## config.mk

```make
export PLATFORM = asap7
export DESIGN_NAME = mem_port_reader
export DESIGN_NICKNAME = d
export VERILOG_FILES = /design/src/rtl/mem_port_pkg.sv /design/src/rtl/mem_port_reader.sv
export SDC_FILE = /design/constraint.sdc
export NUM_CORES = 1
export LEC_CHECK = 0
export ABC_CLOCK_PERIOD_IN_PS = 818
export BUFFER_PORTS_ARGS = -buffer_cell BUFx4_ASAP7_75t_R
export CORE_MARGIN = 1
export CORE_UTILIZATION = 58
export CORNER = TC
export CTS_BUF_LIST = BUFx4_ASAP7_75t_R BUFx8_ASAP7_75t_R
export DETAILED_ROUTE_END_ITERATION = 12
export MAX_ROUTING_LAYER = M5
export PLACE_DENSITY = 0.83
export SYNTH_ARGS = -nofsm -noshare
export SYNTH_HDL_FRONTEND = slang
export SYNTH_SLANG_ARGS = --single-unit
```

## constraint.sdc

```tcl
# times in ps, capacitances in fF
create_clock -name clk -period 818 [get_ports clk]
set_input_delay 122.7 -clock clk [delete_from_list [all_inputs] [get_ports clk]]
set_output_delay 122.7 -clock clk [all_outputs]
set_load 2 [all_outputs]
```

## src/rtl/mem_port_pkg.sv

```systemverilog
// Shared types and helpers for the packed memory-port reader.
package mem_port_pkg;

  typedef enum logic [1:0] {
    IDLE   = 2'd0,
    STREAM = 2'd1,
    DONE   = 2'd2
  } state_t;

  // Index width: clog2 of depth, but never below 1 so DEPTH=1 still has a port.
  function automatic int idx_w(input int depth);
    return (depth > 1) ? $clog2(depth) : 1;
  endfunction

endpackage

```

## src/rtl/mem_port_reader.sv

```systemverilog
// Snapshots a flat DEPTH x WIDTH memory image on start, then streams it word by
// word over valid/ready, lowest index first, with a running modulo checksum.
module mem_port_reader
  import mem_port_pkg::*;
#(
  parameter int WIDTH = 32,
  parameter int DEPTH = 10,
  parameter int IDX_W = idx_w(DEPTH)
) (
  input  logic                   clk,
  input  logic                   rst,
  input  logic                   start,
  input  logic [DEPTH*WIDTH-1:0] mem_in,
  output logic                   busy,
  output logic                   out_valid,
  input  logic                   out_ready,
  output logic [WIDTH-1:0]       out_data,
  output logic [IDX_W-1:0]       out_idx,
  output logic                   out_last,
  output logic                   done,
  output logic [WIDTH-1:0]       checksum
);

  localparam logic [IDX_W-1:0] LAST_IDX = IDX_W'(DEPTH - 1);

  state_t           state_q, state_d;
  logic [IDX_W-1:0] idx_q;
  logic [WIDTH-1:0] sum_q;
  logic [WIDTH-1:0] snap [DEPTH];
  logic             at_last;
  logic             xfer;
  logic             accept;

  assign at_last  = (idx_q == LAST_IDX);
  assign xfer     = out_valid && out_ready;
  assign accept   = (state_q == IDLE) && start;
  assign checksum = sum_q;

  // Word outputs are forced to zero outside STREAM so the unreset snapshot
  // never leaks onto the port.
  always_comb begin
    state_d   = state_q;
    busy      = (state_q != IDLE);
    out_valid = 1'b0;
    out_data  = '0;
    out_idx   = '0;
    out_last  = 1'b0;
    done      = 1'b0;
    case (state_q)
      IDLE: begin
        if (start) state_d = STREAM;
      end
      STREAM: begin
        out_valid = 1'b1;
        out_data  = snap[idx_q];
        out_idx   = idx_q;
        out_last  = at_last;
        if (out_ready && at_last) state_d = DONE;
      end
      DONE: begin
        done    = 1'b1;
        state_d = IDLE;
      end
      default: state_d = IDLE;
    endcase
  end

  always_ff @(posedge clk) begin
    if (rst) state_q <= IDLE;
    else     state_q <= state_d;
  end

  // Index saturates at the last word; leaving STREAM is what ends the walk,
  // so non-power-of-two depths never index past the array.
  always_ff @(posedge clk) begin
    if (rst) begin
      idx_q <= '0;
      sum_q <= '0;
    end else if (accept) begin
      idx_q <= '0;
      sum_q <= '0;
    end else if (xfer) begin
      sum_q <= sum_q + out_data;
      if (!at_last) idx_q <= idx_q + 1'b1;
    end
  end

  always_ff @(posedge clk) begin
    if (!rst && accept) begin
      for (int i = 0; i < DEPTH; i++) snap[i] <= mem_in[i*WIDTH +: WIDTH];
    end
  end

endmodule

```

==> run metrics <==
num ports between 300 and 400; area grow syn2layout 16.6%; commonest non-fill, non-tap cell in the layout AO21x1; RSZ-0062 raised after global routing no; min Tclk post-route around 750 ps; Syn Nets 2610; HPWL after detailed placement around 5600 µm; min-delay worst type in2reg; crit path cell chain BUFx10 -> AND2x2 -> AO21x1 -> AO222x2 -> OAI22x1 -> AOI21x1 -> OR3x1 -> OR2x2 -> OR2x2 -> OR4x1 -> OA211x2 -> XOR2x2 -> OR3x1 -> AND3x1; CP Max Fanout 140; grt total ovfl 0; Tcrit/Tclk final around 90%; Pre-Repair DR Iteration Count 4; routed length on M2 ~2600 µm; Final Slew Violations 118; max_cap viols 0; Setup Crit Path Kind reg2reg; detailed-route wire length per cell 2.61 µm; Synth Area per Inst 0.125 µm²; Nets between 2k and 3k; # hold bufs at CTS 0; Die Width approximately 24 µm; Core Area around 480 µm²; Gate Count Post-Synth 2285; root buffer cell BUFx8; gpl congestion between 0.6 and 0.7; Clock Sinks roughly 360; GRT Overall Usage about a fifth; CTS tree done; Worst path max stage delay 83 ps; number of buffers added on ports ~400; sequential standard cell area 106 µm²; ant diodes 0; Async SR Flop Fraction 0%; Initial Utilization about three fifths; flops & latches, synth about 360; Post-route DRC 0; area of the multi-input gates roughly 160 µm²; crit path launch type flop; total setup buffers inserted after CTS 0; final hold vios 0; quantity of gates resized following cts 0; Iter 0 DRT Violations about 660; largest net degree at the start of global routing around 170; Slew @ Worst Pin 467 ps; M4 wire len 936 µm; crit end category flop; die area 584 µm²; insertion delay to the later sink of the worst-skew pair approximately 90 ps; final WL roughly 7200 µm; clock-pin slew on the worst setup and hold paths roughly 16 ps; number of buffers created by CTS 44; CP max stage cell AND2x2; antenna viol nets, final 0; Mapped Area approximately 280 µm²; wire length on M3 around 3300 µm; CP required 894 ps; pwr/cell area between 5000 and 6000 nW/µm²; Via-to-Cell Ratio 7.84; sum of negative setup slack 0 ps; CP arrival 827 ps; crit-path leading delay family simple AND/OR/NAND/NOR gates; post-synth cell types 45; failing checks max-slew violations; H-tree levels 2; Layout Skew 7.72 ps; Final Setup Violations 0; fmax 1330 MHz; fraction of layout cells with a size suffix above 1 approximately a third; sequential cell area fraction in the yosys report between 30 and 40%; die extent in y around 24 µm; first-pass GRT wire length ~11000 µm; ys flop type DFFHQNx1; most frequent cells in the layout AO21x1 (442), BUFx4 (409), DFFHQNx1 (361); number of fill cells around 2.5k; via count around 22k; maximum VDD drop 2310 µV; Max-slew headroom -46.0%; Cell Rows 81; vias in the first global route around 20k; Buf/Inv on CP 1; status complete, but fails checks; yosys warns 7; leak pwr approximately 0.30 µW; Clock Tree Buf Depth 3; Pwr Total roughly 1700 µW
-- final timing paths --
| check | from | to | slack, ps | depth (start not counted) |
|---|---|---|---|---|
| max reg2reg | flop | checksum[27]$_SDFFE_PP0P_ | 68 | 14 |
| max | flop | checksum[27]$_SDFFE_PP0P_ | 68 | 14 |
| min | mem_in[187] | snap[5][27]$_DFFE_PP_ | 61 | 2 |
| min reg2reg | checksum[19]$_SDFFE_PP0P_ | checksum[19]$_SDFFE_PP0P_ | 69 | 2 |
-- routing by layer --
metal	global-route usage [%]	vias up	part of all wire [%]
M7	-	-	0
M2	34.4	11406	36
M3	27.9	1568	45
M4	4.25	326	13
M1	-	8403	-
M6	-	0	0
M5	4.59	0	5.1
-- logic make-up after synthesis --
family          share of synthesized area, %
buf+inv                                 6.58
xor+xnor                                2.59
simple gates                            25.2
compound gates                          27.8
fa+ha+maj                              0.763
flops                                   37.1
-- cell usage after synthesis, types with 7 or more instances --
cell type	n	area (µm²)
AND2x2	134	11.7
AND3x1	66	5.77
AND4x1	10	1.02
AO211x2	7	1.63
AO21x1	442	38.7
AO221x1	29	4.23
AO22x1	9	1.18
AO32x1	8	0.933
AOI211x1	9	1.57
AOI21x1	18	2.10
AOI221x1	9	1.84
AOI22x1	11	1.60
BUFx2	153	11.2
BUFx3	16	1.40
DFFHQNx1	362	106
INVx1	132	5.77
MAJx2	15	1.97
NAND2x1	114	9.97
NOR2x1	341	29.8
OA211x2	82	9.56
OA21x2	37	3.78
OAI21x1	56	6.53
OR2x2	30	2.62
OR3x1	83	7.26
OR4x1	15	1.53
XNOR2x2	40	6.42
-- area by class of cell --
type / instances / share of cell area [%]
clock buffer: 70 / 3.38
clock inverter: 9 / 0.347
inverter: 134 / 1.79
multi-input combinational: 1618 / 48.3
sequential: 362 / 31.8
tap: 162 / 1.42
timing repair buffer: 415 / 12.9
-- stage by stage --
step,hold slack (ps),cell area [µm²],setup slack (ps),instances,utilization (%)
6_report,61.2,332,67.5,2770,68.8
5_1_grt,55.5,332,113,2770,68.8
3_5_place_dp,68.8,320,142,2691,66.2
3_3_place_gp,67.8,320,152,2691,66.2
4_1_cts,56.6,332,140,2770,68.8
2_1_floorplan,66.1,285,149,2285,-
-- state kept, by name (all words and copies together) (netlist names), named ones only --
| signal | count |
|---|---|
| snap | 320 |
| idx_q | 4 |
| state_q | 2 |
| checksum | 32 |
-- power breakdown --
group | leakage (µW) | total (µW) | switching [µW] | internal, µW
Clock | 0.0159 | 461 | 195 | 265
Combinational | 0.202 | 457 | 198 | 259
Sequential | 0.0828 | 753 | 73.9 | 679
Total | 0.300 | 1670 | 467 | 1200
(Power assumes the default switching activity.)
